[src/rtl/axil_pkg.sv]
`default_nettype none
// ============================================================================
// Module      : axil_pkg
// Description : Shared AXI4-Lite response codes and FSM state encodings for
//               the round-robin interconnect.
// Revision    : 1.0 - initial release
// ============================================================================
package axil_pkg;

  localparam logic [1:0] RESP_OKAY   = 2'b00;
  localparam logic [1:0] RESP_SLVERR = 2'b10;
  localparam logic [1:0] RESP_DECERR = 2'b11;

  typedef enum logic [1:0] {
    W_IDLE = 2'd0,
    W_ADDR = 2'd1,
    W_RESP = 2'd2
  } wstate_e;

  typedef enum logic [1:0] {
    R_IDLE = 2'd0,
    R_ADDR = 2'd1,
    R_DATA = 2'd2
  } rstate_e;

endpackage : axil_pkg
`default_nettype wire

[src/rtl/axil_rr_arbiter.sv]
`default_nettype none
// ============================================================================
// Module      : axil_rr_arbiter
// Description : Round-robin arbiter with grant lock. While unlocked the grant
//               is the first requester at or above the pointer (wrapping);
//               the first cycle with any request locks that winner until
//               'advance', which moves the pointer to winner+1 mod N.
// Ports       : ACLK/ARESET  clock, synchronous active-high reset
//               req          request vector
//               advance      end of locked transaction
//               grant_idx    current (or locked) winner
//               grant_valid  a winner exists (locked or any request)
// Revision    : 1.0 - initial release
// ============================================================================
module axil_rr_arbiter #(
  parameter  int N  = 2,
  localparam int IW = (N > 1) ? $clog2(N) : 1
) (
  input  logic          ACLK,
  input  logic          ARESET,
  input  logic [N-1:0]  req,
  input  logic          advance,
  output logic [IW-1:0] grant_idx,
  output logic          grant_valid
);

  logic [IW-1:0] ptr_q, ptr_d;
  logic [IW-1:0] lock_idx_q, lock_idx_d;
  logic          lock_q, lock_d;
  logic [IW-1:0] win;
  logic          found;

  // Scan N positions starting at the pointer, wrapping past N-1.
  always_comb begin
    win   = '0;
    found = 1'b0;
    for (int k = 0; k < N; k++) begin
      int idx;
      idx = int'(ptr_q) + k;
      if (idx >= N) idx = idx - N;
      if (!found && req[idx]) begin
        found = 1'b1;
        win   = IW'(idx);
      end
    end
  end

  assign grant_idx   = lock_q ? lock_idx_q : win;
  assign grant_valid = lock_q | found;

  always_comb begin
    ptr_d      = ptr_q;
    lock_d     = lock_q;
    lock_idx_d = lock_idx_q;
    if (lock_q && advance) begin
      lock_d = 1'b0;
      ptr_d  = (lock_idx_q == IW'(N - 1)) ? '0 : lock_idx_q + 1'b1;
    end else if (!lock_q && found) begin
      lock_d     = 1'b1;
      lock_idx_d = win;
    end
  end

  always_ff @(posedge ACLK) begin
    if (ARESET) begin
      ptr_q      <= '0;
      lock_q     <= 1'b0;
      lock_idx_q <= '0;
    end else begin
      ptr_q      <= ptr_d;
      lock_q     <= lock_d;
      lock_idx_q <= lock_idx_d;
    end
  end

endmodule : axil_rr_arbiter
`default_nettype wire

[src/rtl/axil_rr_interconnect.sv]
`default_nettype none
// ============================================================================
// Module      : axil_rr_interconnect
// Description : NM-master to NS-slave AXI4-Lite shared bus. Independent
//               read and write paths, each with a round-robin arbiter whose
//               grant is held for the whole transaction. Unmapped addresses
//               are answered internally with DECERR.
// Ports       : ACLK/ARESET  clock, synchronous active-high reset
//               M_*          NM flattened master-side AXI4-Lite channels
//               S_*          NS flattened slave-side AXI4-Lite channels
// Revision    : 1.0 - initial release
// ============================================================================
module axil_rr_interconnect
  import axil_pkg::*;
#(
  parameter int                           NM         = 2,
  parameter int                           NS         = 3,
  parameter int                           AXI_AWIDTH = 32,
  parameter int                           AXI_DWIDTH = 32,
  parameter logic [NS*AXI_AWIDTH-1:0]     S_BASE     = {32'hF0000000, 32'h40000000, 32'h00000000},
  parameter logic [NS*AXI_AWIDTH-1:0]     S_END      = {32'hF0000007, 32'h5FFFFFFF, 32'h3FFFFFFF},
  parameter logic [NS-1:0]                S_EN       = 3'b111
) (
  input  logic                         ACLK,
  input  logic                         ARESET,
  input  logic [NM*AXI_AWIDTH-1:0]     M_AWADDR,
  input  logic [NM*3-1:0]              M_AWPROT,
  input  logic [NM-1:0]                M_AWVALID,
  output logic [NM-1:0]                M_AWREADY,
  input  logic [NM*AXI_DWIDTH-1:0]     M_WDATA,
  input  logic [NM*AXI_DWIDTH/8-1:0]   M_WSTRB,
  input  logic [NM-1:0]                M_WVALID,
  output logic [NM-1:0]                M_WREADY,
  output logic [NM*2-1:0]              M_BRESP,
  output logic [NM-1:0]                M_BVALID,
  input  logic [NM-1:0]                M_BREADY,
  input  logic [NM*AXI_AWIDTH-1:0]     M_ARADDR,
  input  logic [NM*3-1:0]              M_ARPROT,
  input  logic [NM-1:0]                M_ARVALID,
  output logic [NM-1:0]                M_ARREADY,
  output logic [NM*AXI_DWIDTH-1:0]     M_RDATA,
  output logic [NM*2-1:0]              M_RRESP,
  output logic [NM-1:0]                M_RVALID,
  input  logic [NM-1:0]                M_RREADY,
  output logic [NS*AXI_AWIDTH-1:0]     S_AWADDR,
  output logic [NS*3-1:0]              S_AWPROT,
  output logic [NS-1:0]                S_AWVALID,
  input  logic [NS-1:0]                S_AWREADY,
  output logic [NS*AXI_DWIDTH-1:0]     S_WDATA,
  output logic [NS*AXI_DWIDTH/8-1:0]   S_WSTRB,
  output logic [NS-1:0]                S_WVALID,
  input  logic [NS-1:0]                S_WREADY,
  input  logic [NS*2-1:0]              S_BRESP,
  input  logic [NS-1:0]                S_BVALID,
  output logic [NS-1:0]                S_BREADY,
  output logic [NS*AXI_AWIDTH-1:0]     S_ARADDR,
  output logic [NS*3-1:0]              S_ARPROT,
  output logic [NS-1:0]                S_ARVALID,
  input  logic [NS-1:0]                S_ARREADY,
  input  logic [NS*AXI_DWIDTH-1:0]     S_RDATA,
  input  logic [NS*2-1:0]              S_RRESP,
  input  logic [NS-1:0]                S_RVALID,
  output logic [NS-1:0]                S_RREADY
);

  localparam int AW  = AXI_AWIDTH;
  localparam int DW  = AXI_DWIDTH;
  localparam int SB  = AXI_DWIDTH / 8;
  localparam int MIW = (NM > 1) ? $clog2(NM) : 1;
  localparam int SIW = (NS > 1) ? $clog2(NS) : 1;

  // Returns {miss, slave index}; the ascending scan makes the lowest index
  // win when ranges overlap.
  function automatic logic [SIW:0] decode(input logic [AW-1:0] addr);
    logic           hit;
    logic [SIW-1:0] idx;
    hit = 1'b0;
    idx = '0;
    for (int i = 0; i < NS; i++) begin
      if (!hit && S_EN[i] && addr >= S_BASE[i*AW +: AW] && addr <= S_END[i*AW +: AW]) begin
        hit = 1'b1;
        idx = SIW'(i);
      end
    end
    return {~hit, idx};
  endfunction

  // ---------------------------------------------------------------- write
  wstate_e        w_state_q, w_state_d;
  logic           aw_done_q, aw_done_d, w_done_q, w_done_d;
  logic           w_err_q, w_err_d;
  logic [SIW-1:0] w_slv_q, w_slv_d;
  logic [MIW-1:0] w_gnt;
  logic           w_gnt_valid, w_adv;
  logic           aw_rdy, wd_rdy, aw_hs, wd_hs, b_vld;
  int             w_gi, w_si;

  axil_rr_arbiter #(.N(NM)) u_warb (
    .ACLK(ACLK), .ARESET(ARESET), .req(M_AWVALID), .advance(w_adv),
    .grant_idx(w_gnt), .grant_valid(w_gnt_valid)
  );

  always_comb begin
    w_state_d = w_state_q;
    aw_done_d = aw_done_q;
    w_done_d  = w_done_q;
    w_err_d   = w_err_q;
    w_slv_d   = w_slv_q;
    w_adv     = 1'b0;
    aw_rdy    = 1'b0;
    wd_rdy    = 1'b0;
    aw_hs     = 1'b0;
    wd_hs     = 1'b0;
    b_vld     = 1'b0;
    w_gi      = int'(w_gnt);
    w_si      = int'(w_slv_q);
    M_AWREADY = '0;
    M_WREADY  = '0;
    M_BRESP   = '0;
    M_BVALID  = '0;
    S_AWADDR  = '0;
    S_AWPROT  = '0;
    S_AWVALID = '0;
    S_WDATA   = '0;
    S_WSTRB   = '0;
    S_WVALID  = '0;
    S_BREADY  = '0;
    // Outputs are forced quiet while ARESET is high, whatever state holds.
    if (!ARESET) begin
      case (w_state_q)
        W_IDLE: begin
          aw_done_d = 1'b0;
          w_done_d  = 1'b0;
          if (w_gnt_valid) begin
            {w_err_d, w_slv_d} = decode(M_AWADDR[w_gi*AW +: AW]);
            w_state_d = W_ADDR;
          end
        end
        W_ADDR: begin
          aw_rdy = w_err_q ? 1'b1 : S_AWREADY[w_si];
          wd_rdy = w_err_q ? 1'b1 : S_WREADY[w_si];
          if (!aw_done_q) begin
            M_AWREADY[w_gi] = aw_rdy;
            aw_hs           = M_AWVALID[w_gi] & aw_rdy;
            if (!w_err_q) begin
              S_AWVALID[w_si]            = M_AWVALID[w_gi];
              S_AWADDR[w_si*AW +: AW]    = M_AWADDR[w_gi*AW +: AW];
              S_AWPROT[w_si*3 +: 3]      = M_AWPROT[w_gi*3 +: 3];
            end
          end
          if (!w_done_q) begin
            M_WREADY[w_gi] = wd_rdy;
            wd_hs          = M_WVALID[w_gi] & wd_rdy;
            if (!w_err_q) begin
              S_WVALID[w_si]             = M_WVALID[w_gi];
              S_WDATA[w_si*DW +: DW]     = M_WDATA[w_gi*DW +: DW];
              S_WSTRB[w_si*SB +: SB]     = M_WSTRB[w_gi*SB +: SB];
            end
          end
          aw_done_d = aw_done_q | aw_hs;
          w_done_d  = w_done_q | wd_hs;
          if (aw_done_d && w_done_d) w_state_d = W_RESP;
        end
        W_RESP: begin
          if (w_err_q) begin
            b_vld                  = 1'b1;
            M_BRESP[w_gi*2 +: 2]   = RESP_DECERR;
          end else begin
            b_vld                  = S_BVALID[w_si];
            M_BRESP[w_gi*2 +: 2]   = S_BRESP[w_si*2 +: 2];
            S_BREADY[w_si]         = M_BREADY[w_gi];
          end
          M_BVALID[w_gi] = b_vld;
          if (b_vld && M_BREADY[w_gi]) begin
            w_adv     = 1'b1;
            w_state_d = W_IDLE;
          end
        end
        default: w_state_d = W_IDLE;
      endcase
    end
  end

  always_ff @(posedge ACLK) begin
    if (ARESET) begin
      w_state_q <= W_IDLE;
      aw_done_q <= 1'b0;
      w_done_q  <= 1'b0;
      w_err_q   <= 1'b0;
      w_slv_q   <= '0;
    end else begin
      w_state_q <= w_state_d;
      aw_done_q <= aw_done_d;
      w_done_q  <= w_done_d;
      w_err_q   <= w_err_d;
      w_slv_q   <= w_slv_d;
    end
  end

  // ----------------------------------------------------------------- read
  rstate_e        r_state_q, r_state_d;
  logic           r_err_q, r_err_d;
  logic [SIW-1:0] r_slv_q, r_slv_d;
  logic [MIW-1:0] r_gnt;
  logic           r_gnt_valid, r_adv;
  logic           ar_rdy, r_vld;
  int             r_gi, r_si;

  axil_rr_arbiter #(.N(NM)) u_rarb (
    .ACLK(ACLK), .ARESET(ARESET), .req(M_ARVALID), .advance(r_adv),
    .grant_idx(r_gnt), .grant_valid(r_gnt_valid)
  );

  always_comb begin
    r_state_d = r_state_q;
    r_err_d   = r_err_q;
    r_slv_d   = r_slv_q;
    r_adv     = 1'b0;
    ar_rdy    = 1'b0;
    r_vld     = 1'b0;
    r_gi      = int'(r_gnt);
    r_si      = int'(r_slv_q);
    M_ARREADY = '0;
    M_RDATA   = '0;
    M_RRESP   = '0;
    M_RVALID  = '0;
    S_ARADDR  = '0;
    S_ARPROT  = '0;
    S_ARVALID = '0;
    S_RREADY  = '0;
    if (!ARESET) begin
      case (r_state_q)
        R_IDLE: begin
          if (r_gnt_valid) begin
            {r_err_d, r_slv_d} = decode(M_ARADDR[r_gi*AW +: AW]);
            r_state_d = R_ADDR;
          end
        end
        R_ADDR: begin
          ar_rdy          = r_err_q ? 1'b1 : S_ARREADY[r_si];
          M_ARREADY[r_gi] = ar_rdy;
          if (!r_err_q) begin
            S_ARVALID[r_si]          = M_ARVALID[r_gi];
            S_ARADDR[r_si*AW +: AW]  = M_ARADDR[r_gi*AW +: AW];
            S_ARPROT[r_si*3 +: 3]    = M_ARPROT[r_gi*3 +: 3];
          end
          if (M_ARVALID[r_gi] && ar_rdy) r_state_d = R_DATA;
        end
        R_DATA: begin
          if (r_err_q) begin
            r_vld                 = 1'b1;
            M_RRESP[r_gi*2 +: 2]  = RESP_DECERR;
          end else begin
            r_vld                  = S_RVALID[r_si];
            M_RDATA[r_gi*DW +: DW] = S_RDATA[r_si*DW +: DW];
            M_RRESP[r_gi*2 +: 2]   = S_RRESP[r_si*2 +: 2];
            S_RREADY[r_si]         = M_RREADY[r_gi];
          end
          M_RVALID[r_gi] = r_vld;
          if (r_vld && M_RREADY[r_gi]) begin
            r_adv     = 1'b1;
            r_state_d = R_IDLE;
          end
        end
        default: r_state_d = R_IDLE;
      endcase
    end
  end

  always_ff @(posedge ACLK) begin
    if (ARESET) begin
      r_state_q <= R_IDLE;
      r_err_q   <= 1'b0;
      r_slv_q   <= '0;
    end else begin
      r_state_q <= r_state_d;
      r_err_q   <= r_err_d;
      r_slv_q   <= r_slv_d;
    end
  end

endmodule : axil_rr_interconnect
`default_nettype wire
[config.mk]
export PLATFORM = ihp-sg13g2
export DESIGN_NAME = axil_rr_interconnect
export DESIGN_NICKNAME = d
export VERILOG_FILES = /design/src/rtl/axil_pkg.sv /design/src/rtl/axil_rr_arbiter.sv /design/src/rtl/axil_rr_interconnect.sv
export SDC_FILE = /design/constraint.sdc
export NUM_CORES = 1
export LEC_CHECK = 0
export BUFFER_PORTS_ARGS = -buffer_cell sg13g2_buf_2
export CAP_MARGIN = 5
export CORE_AREA = 20 20 243 246
export DETAILED_ROUTE_END_ITERATION = 6
export DIE_AREA = 0 0 263 266
export MAX_ROUTING_LAYER = Metal4
export PLACE_DENSITY = 0.61
export SYNTH_ARGS = -nofsm -noshare
export SYNTH_HDL_FRONTEND = slang
export SYNTH_SLANG_ARGS = --single-unit
[constraint.sdc]
create_clock -name ACLK -period 1.62 [get_ports ACLK]
set_input_delay 0.081 -clock ACLK [delete_from_list [all_inputs] [get_ports ACLK]]
set_output_delay 0.081 -clock ACLK [all_outputs]
set_load 0.005 [all_outputs]
==> results.md, run 1 <==
- Vias in the first global route: 9623
- Most frequent cells after synthesis: nor2b_1 (297), mux2_1 (152), nor2_1 (110)
- Grt total ovfl: 0
- Reg2reg start: u_rarb.lock_q
- Fin Hold WS: 205.2 ps
- Worst setup path endpoint: S_ARPROT[0]
- Tightest Hold Check Type: primary input to register
- Final core occ: 35.60%
- Metal3 routed WL: between 30 and 40 mm
- Mux share of post-synthesis cell area: 27.10%
- Post-route DRC: 0
- Area growth, synth to finish: 71.27%
- Synth top area cells: mux2_1 (27%), nor2b_1 (26%), dfrbpq_1 (8.5%), nor2_1 (7.7%), a22oi_1 (3.6%)
- Row Count: 59
- Area leader, netlist: mux2_1
- P_leak: 2112 nW
- Crit path DAT: around 1500 ps
- Mapped cell area: 0.01033 mm2
- CTS tree: done
- Period utilisation layout: 94.63%
- Fmax: 652.3 MHz
- Maximum vdd drop: 2.042 mV
- Root Driver: buf_8
- Gpl congestion: 0.8945
- Final hold vios: 0
- Syn Inst Count: 891
- Crit Path Class: register to output port
- R2R depth: 8
- Routed Antenna Nets: 0
- CTS Buf Count: 5
- Wirelength per Cell: approximately 37 um
- Fraction of the mapped netlist area in compound gates: 7.140%
- Die Ht: 266 um
- Dpl cells: ~1700
- Die area: approximately 0.070 mm2
- Critical Path End Type: output port
- Area of the multi-input gates: 0.008473 mm2
- Antenna diodes: 0
- PwrDens: ~160 mW/mm2
- Fin nets: 2064
- Simple-Gate Fraction of Synth Area: 47.34%
- Core region area: 0.04967 mm2
- Largest net degree at the start of global routing: 9
- Syn avg cell area: 11.59 um2
- Number of synthesized register bits: 18
- Post-DP Area: 0.01742 mm2
- GRT Overall Usage: 15.17%
- Clk slew on worst S/H paths: ~30 ps
- Status: finished clean
- Critical path fanouts, max: 7
- Finished Cell Area: 0.01769 mm2
- Unrepaired setup endpoints after global routing: no
- Max Slew Vio Count: 0
- H-tree lvl count: 2
- # setup viols final: 0
- Antenna violations before repair: 0
- Tap cells: 0
- Setup TNS: 0 ps
- Number of port buffers: around 760
- Synth Flop Type: dfrbpq_1
- Fin cells: 1717
- Crit path required time: approximately 1500 ps
- Worst-Skew Late Latency: 140 ps
- Worst Tran Pin Value: 385.6 ps
- Unique masters post-synth: 33
- Clk_skew: 2.301 ps
- Filler cells: 3384
- Routed wire length on Metal4: 2.429 mm
- Rel. slew slack: 84.62%
- Via count: 9567
- Io pins: around 760
- Max-fanout violation count: 0
- Sequential area share after synthesis: 8.541%
- FF-to-FF setup slack: 140 ps
- Top-count cell post-synth: nor2b_1
- First-pass GRT wire length: 83.23 mm
- # Max-Cap Violations: 0
- Clk sinks: 18
- Die Width: ~260 um
- Tmin final: 1533 ps
- Routed wire length: roughly 63 mm
- Ratio of cells with drive above 1 in the final layout: 48.17%
- Vias per inst: 5.572
- Worst setup SP type: register
- Max Buffers Root-to-Sink: 2
- Register area: between 800 and 900 um2
- Top layer in use: Metal4
- Top-area cell type share of the netlist area: a little over a quarter
- R2R Path End: r_err_q
- Placed wire-length estimate after detailed placement: 57.30 mm
- DR pass1 iterations: 4
- Setup crit start: u_rarb.lock_q
- XOR/XNOR Fraction of Synth Area: 0%
- Combinational family with the most area after synthesis: simple AND/OR/NAND/NOR gates
- Yosys Warn Count: 1
- Wl on Metal2: 28.35 mm
- Initial DRC Count: approximately 600
- Initial cell density of the core: 20.79%
## registers in the layout (all words and copies together), names as in the netlist
signal / cells
u_warb.lock_idx_q: 1
w_err_q: 1
aw_done_q: 1
w_done_q: 1
r_state_q: 2
w_slv_q: 2
r_err_q: 1
u_warb.lock_q: 1
u_rarb.lock_q: 1
u_warb.ptr_q: 1
u_rarb.ptr_q: 1
u_rarb.lock_idx_q: 1
w_state_q: 2
r_slv_q: 2
## report_power, final
group / switching [mW] / internal [mW]
registers: 0.0289 / 0.654
clock network: 0.135 / 0.231
logic: 0.792 / 0.984
## cell type report
cell class / count / share of cell area [%]
inverter: 15 / 0.4719
clock buffer: 5 / 0.6669
tie: 18 / 0.7387
clock inverter: 2 / 0.06156
timing repair buffer: 886 / 45.15
sequential: 18 / 4.996
multi-input combinational: 773 / 47.91
## layer usage
layer   vias up  global-route usage [%]
Metal3      322                   19.32
Metal2     4639                   24.61
Metal4        0                  0.3592
Metal5        -                       -
Metal1     4606                       -
## repair_timing
item | 4_1_cts | 5_1_grt
pin swaps | 1 | 2
setup buffers | 1 | 4
hold buffers | 0 | 0
resized for setup | 3 | 24
endpoints found under the setup margin | 21 | 133
## kinds of logic (layout without fill, tap and decap cells)
family,Yosys count,count (layout)
other cells,1,18
flops,18,18
mux,154,154
simple gates,551,551
compound gates,68,68
buf+inv,99,908
## through the flow
stage               setup slack (ps)  power, mW
floorplan                      342.6      1.661
global placement               150.4      2.412
detailed placement             131.0      2.419
CTS                            19.69      2.815
global route                   2.211      2.990
finish                         87.00      2.827
## placed cells by master, fill, tap and decap left out, types with 5 or more instances in the layout
cell type,n
nor3_1,14
a221oi_1,9
nand4_1,6
nor3_2,5
mux2_1,148
buf_8,9
tiehi,18
nand2b_1,10
nor4_1,21
dfrbpq_1,17
inv_1,16
and2_1,36
a22oi_1,34
buf_1,88
nand3_1,7
buf_4,9
mux2_2,6
nor2_1,109
nand2_2,6
a21oi_1,12
buf_2,785
o21ai_1,10
nand2_1,20
nor2b_1,297
## critical path, stage by stage, from the launching register on
cell and delay (ps):
dfrbpq_2 190, nand2b_1 90, o21ai_1 160, buf_4 160, buf_4 120, buf_8 90
buf_4 120, mux2_2 210, and2_1 90, buf_2 80
## worst min path at each step
stage | start | endpoint | slack (ps) | cells past startpoint
final | M_AWVALID[1] | u_warb.lock_q | 210 | 3
after global placement | w_err_q | w_err_q | 340 | 2
after floorplan | M_AWVALID[1] | u_warb.lock_q | 240 | 2
after CTS | M_AWVALID[1] | u_warb.lock_q | 190 | 3
after global routing | M_AWVALID[1] | u_warb.lock_q | 200 | 3
after detailed placement | w_done_q | w_done_q | 330 | 2
Power figures use the tool's default switching activity.
==> run 2, diff against run 1 <==
Settings changed: CORE_AREA 20 20 243 246 to 18 18 241 244, DIE_AREA 0 0 263 266 to 0 0 259 262, GPL_TIMING_DRIVEN set to 0.
==> results.md, run 2 (synthesis results as in run 1) <==
- Via count: 9820
- Crit path DAT: 1450 ps
- Max Slew Vio Count: 0
- # hold bufs at CTS: 0
- Period utilisation layout: about 94%
- Critical path fanouts, max: 8
- H-tree lvl count: 2
- DR pass1 iterations: 5
- Number of port buffers: 761
- Pre-CTS WS: -540.2 ps
- Fmax: 655.1 MHz
- R2R Path End: r_err_q
- Critical Path End Type: output port
- PwrDens: approximately 160 mW/mm2
- Initial DRC Count: 727
- Row Count: 59
- Io pins: 762
- Vias in the first global route: 9931
- Gpl congestion: 0.8684
- Initial cell density of the core: 20.79%
- R2R depth: 8
- # Max-Cap Violations: 0
- CTS Buf Count: 5
- Max Buffers Root-to-Sink: 2
- Worst-Skew Late Latency: ~140 ps
- Filler cells: 3350
- Die Width: 259 um
- Reg2reg start: u_rarb.lock_q
- Worst Tran Pin Value: 481.9 ps
- Crit Path Class: register to output port
- Most frequent cells in the layout: buf_2 (814), nor2b_1 (281), mux2_1 (140), nor2_1 (110)
- Die Ht: roughly 260 um
- Maximum vdd drop: 2.178 mV
- CTS tree: done
- Tap cells: 0
- # setup viols final: 0
- Wl on Metal2: 30.50 mm
- Die area: just under 0.07 mm2
- Rel. slew slack: 80.78%
- Status: finished clean
- Wirelength per Cell: 37.36 um
- First-pass GRT wire length: a little under 90 mm
- Post-route DRC: 0
- Root Driver: buf_8
- Routed wire length on Metal4: 3.242 mm
- Crit path required time: 1540 ps
- Clk sinks: 18
- Total power: 3.051 mW
- Vias per inst: around 5.6
- FF-to-FF setup slack: 140 ps
- Grt total ovfl: 0
- Antenna diodes: 0
- Setup crit start: r_err_q
- Core region area: 0.04967 mm2
- Routed Antenna Nets: 0
- Placed wire-length estimate after detailed placement: 60.07 mm
- Clk slew on worst S/H paths: 30 ps
- Metal3 routed WL: 32.26 mm
- Worst setup SP type: register
- Final hold vios: 0
- Max-fanout violation count: 0
- Area growth, synth to finish: 83.36%
- Commonest non-fill, non-tap cell in the layout: buf_2
- P_leak: 2054 nW
- Fin nets: between 2000 and 2500
- Antenna violations before repair: 0
- Tmin final: 1526 ps
- Clk_skew: between 1 and 1.5 ps
- Tightest Hold Check Type: primary input to register
- Routed wire length: 66.01 mm
- Ratio of cells with drive above 1 in the final layout: 53.25%
- Final WS setup: 93.59 ps
- GRT Overall Usage: approximately 16%
- Largest net degree at the start of global routing: 9
- Worst setup path endpoint: S_ARADDR[35]
[run 2: cell count changes in the layout (fill, tap and decap cells not counted), moves of 3 or more]
cell	change
mux2_2	+8
buf_8	+16
buf_2	+29
dfrbpq_2	+3
buf_16	+6
nor2b_1	-16
dfrbpq_1	-3
buf_1	-40
mux2_1	-8
buf_4	+39
nor2b_2	+16
[run 2: stage by stage]
stage | std cells | setup TNS (ps) | hold WS (ps) | instance area, um2 | utilization, %
final | 1767 | 0 | 205.0 | 18930 | 38.12
after global routing | 1767 | -39.09 | 211.2 | 18930 | 38.12
after CTS | 1765 | -56.41 | 193.7 | 18500 | 37.24
after detailed placement | 1741 | -66070 | 328.6 | 17880 | 35.99
after global placement | 1669 | 0 | 331.8 | 17350 | 34.94
after floorplan | 908 | 0 | 238.1 | 10450 | -
[run 2: worst min-delay path by stage]
stage	from	endpoint	depth (start not counted)
5_1_grt	M_ARVALID[1]	u_rarb.lock_idx_q	4
3_3_place_gp	w_done_q	w_done_q	2
6_report	M_ARVALID[1]	u_rarb.lock_idx_q	4
3_5_place_dp	w_done_q	w_done_q	2
4_1_cts	M_AWVALID[1]	u_warb.lock_idx_q	4
2_1_floorplan	M_AWVALID[1]	u_warb.lock_q	2
[run 2: layout make-up]
cell class | instances | area, um2 | area share, %
multi-input cells | 773 | 8528 | 45.04
repair buffers | 855 | 8199 | 43.31
plain buffers | 81 | 974.3 | 5.146
flip-flops and latches | 18 | 889.1 | 4.696
tie cells | 18 | 130.6 | 0.6900
clock buffers | 5 | 117.9 | 0.6229
inverters | 15 | 83.46 | 0.4408
clock inverters | 2 | 10.89 | 0.05750
[run 2: where the power goes]
part / switching (mW) / internal, mW
registers: 0.0172 / 0.656
logic: 0.860 / 1.16
clock network: 0.125 / 0.231
[run 2: repair_timing]
action / in CTS / in global routing
setup buffers: 21 / 7
endpoints found under the setup margin: 387 / 320
gates cloned: 0 / 0
resized for setup: 95 / 76
pin swaps: 11 / 11
[run 2: critical path: stages, from the launching register on]
cell and delay [ps]:
dfrbpq_1 160, buf_1 100, buf_2 140, nor2_1 90
nand3_1 100, buf_2 100, buf_2 150, buf_1 110
buf_1 150, nor2b_1 100, buf_2 100
[run 2: routing by layer]
metal | up-vias | part of all wire [%] | track usage (%)
Metal1 | 4714 | - | -
Metal2 | 4784 | 46 | 26.88
Metal3 | 322 | 49 | 19.74
Metal4 | 0 | 4.9 | 0.6819
Metal5 | - | 0 | -
==> run 3, diff against run 2 <==
Settings changed: GPL_TIMING_DRIVEN 0 to unset, REMOVE_ABC_BUFFERS set to 1.
==> results.md, run 3 (synthesis results as in run 1) <==
- Status: finished clean
- FF-to-FF setup slack: roughly 150 ps
- Row Count: around 60
- Reg power frac: 23.9%
- Antenna diodes: 0
- Period utilisation layout: 95.32%
- Switching power total: 951.9 uW
- Grt total ovfl: 0
- Tmin final: about 1500 ps
- Fmax: 647.6 MHz
- Critical path fanouts, max: 8
- Int Power: 1.876 mW
- Die Width: between 200 and 300 um
- Worst-Skew Late Latency: 140 ps
- CP most frequent cell: buf_4
- Wirelength per Cell: 35.07 um
- Most frequent cells in the layout: buf_2 (791), nor2b_1 (296), mux2_1 (150), nor2_1 (109), buf_1 (89)
- Max-fanout violation count: 0
- Worst Tran Pin Value: 437.3 ps
- Die Ht: 262 um
- Largest net degree at the start of global routing: 9
- WP buf/inv: 4
- Register area: 881.8 um2
- Clk_skew: 2.543 ps
- Via count: roughly 9400
- Post-route DRC: 0
- Worst setup SP type: register
- Routed wire length: 60.52 mm
- Antenna violations before repair: 0
- Rel. slew slack: 82.56%
- Fin cells: 1726
- Crit path DAT: ~1500 ps
- Crit path cell chain: nand2b_1 -> o21ai_1 -> buf_4 -> buf_1 -> buf_4 -> mux2_1 -> nor2b_1 -> buf_2
- Max Slew Vio Count: 0
- Initial DRC Count: 541
- Placed wire-length estimate after detailed placement: 54.93 mm
- Maximum vdd drop: 2.969 mV
- Crit Path Class: register to output port
- CP max stage delay: 210 ps
- Vias in the first global route: 9692
- Commonest non-fill, non-tap cell in the layout: buf_2
- CTS tree: done
- Die area: slightly below 0.07 mm2
- PwrDens: 159.6 mW/mm2
- Vias per inst: 5.443
- Root Driver: buf_8
- Setup TNS: 0 ps
- # Max-Cap Violations: 0
- # setup viols final: 0
- Crit path required time: 1540 ps
- Tightest Hold Check Type: primary input to register
- GRT Overall Usage: 14.75%
- First-pass GRT wire length: 80.98 mm
- Initial cell density of the core: 20.79%
- Clk slew on worst S/H paths: 30 ps
- Io pins: 762
- Unrepaired setup endpoints after global routing: yes
- H-tree lvl count: 2
- Logic gate share of total power: 62.7%
- P_leak: 2089 nW
- DR pass1 iterations: 4
- Max Buffers Root-to-Sink: 2
- Switching Share: 33.63%
- Filler cells: 3475
- Area of the multi-input gates: 0.008453 mm2
- Fin nets: between 2000 and 2500
- Final hold vios: 0
- Core region area: around 0.050 mm2
- CTS Buf Count: 5
- Gpl congestion: 0.8082
- Ratio of cells with drive above 1 in the final layout: 47.97%
- Routed Antenna Nets: 0
- Number of port buffers: 761
- Dpl cells: 1712
- Clock power frac: 13.4%
- Crit-path slowest cell: mux2_1
- Critical Path End Type: output port
- Clk sinks: 18
- # hold bufs at CTS: 0
- Area growth, synth to finish: 71.76%
- CP delay by family, top: buffers and inverters
- Tap cells: 0
-- run 3: worst reg2reg max path: stages (launching register included) --
cell and delay [ps]:
dfrbpq_1 200, nand2b_1 100, o21ai_1 160, buf_4 170
buf_1 90, mux2_2 190, or3_1 150, or4_1 200
and3_1 90
-- run 3: worst paths after layout --
kind / depth (start not counted) / start / to
setup / recovery: 8 / u_rarb.lock_q / S_ARADDR[49]
hold / removal: 4 / M_AWVALID[1] / u_warb.lock_idx_q
setup reg to reg: 8 / u_rarb.lock_q / r_err_q
hold reg to reg: 2 / w_done_q / w_done_q
-- run 3: through the flow --
step	instance area, um2	utilization [%]	hold slack [ps]	worst slack, ps	total power [mW]
global route	17740	35.71	198.7	-53.97	2.999
detailed placement	17480	35.19	328.7	109.9	2.420
global placement	17470	35.16	326.7	154.1	2.403
CTS	17620	35.47	186.9	21.04	2.827
finish	17740	35.71	198.2	75.82	2.830
floorplan	9520	-	133.7	-2445	1.678
-- run 3: power by group through the flow --
| stage | clock network (mW) | registers [mW] | logic (mW) |
|---|---|---|---|
| after floorplan | 0 | 0.683 | 0.995 |
| after global placement | 0 | 0.680 | 1.72 |
| after detailed placement | 0 | 0.681 | 1.74 |
| after global routing | 0.421 | 0.681 | 1.90 |
| final | 0.379 | 0.677 | 1.77 |
| after CTS | 0.405 | 0.676 | 1.75 |
-- run 3: what timing repair did --
item                                    CTS  global route
endpoints found under the setup margin   95           207
pin swaps                                 1             3
endpoints found under the hold margin     0             0
setup buffers                             1             6
gates resized for setup                   2            19
-- run 3: layer usage --
| metal | up-vias | track usage (%) | routed length [um] |
|---|---|---|---|
| Metal1 | 4624 | - | - |
| Metal2 | 4548 | 24.85 | 30200 |
| Metal3 | 223 | 18.43 | 28860 |
| Metal4 | 0 | 0.1189 | 1461 |
| Metal5 | - | - | 0 |
-- run 3: area by class of cell --
type | instances | share of cell area (%)
Inverter | 15 | 0.4706
Clock inverter | 2 | 0.06138
Multi-Input combinational cell | 773 | 47.66
Sequential cell | 18 | 4.972
Clock buffer | 5 | 0.6650
Tie cell | 18 | 0.7366
Timing Repair Buffer | 895 | 45.43
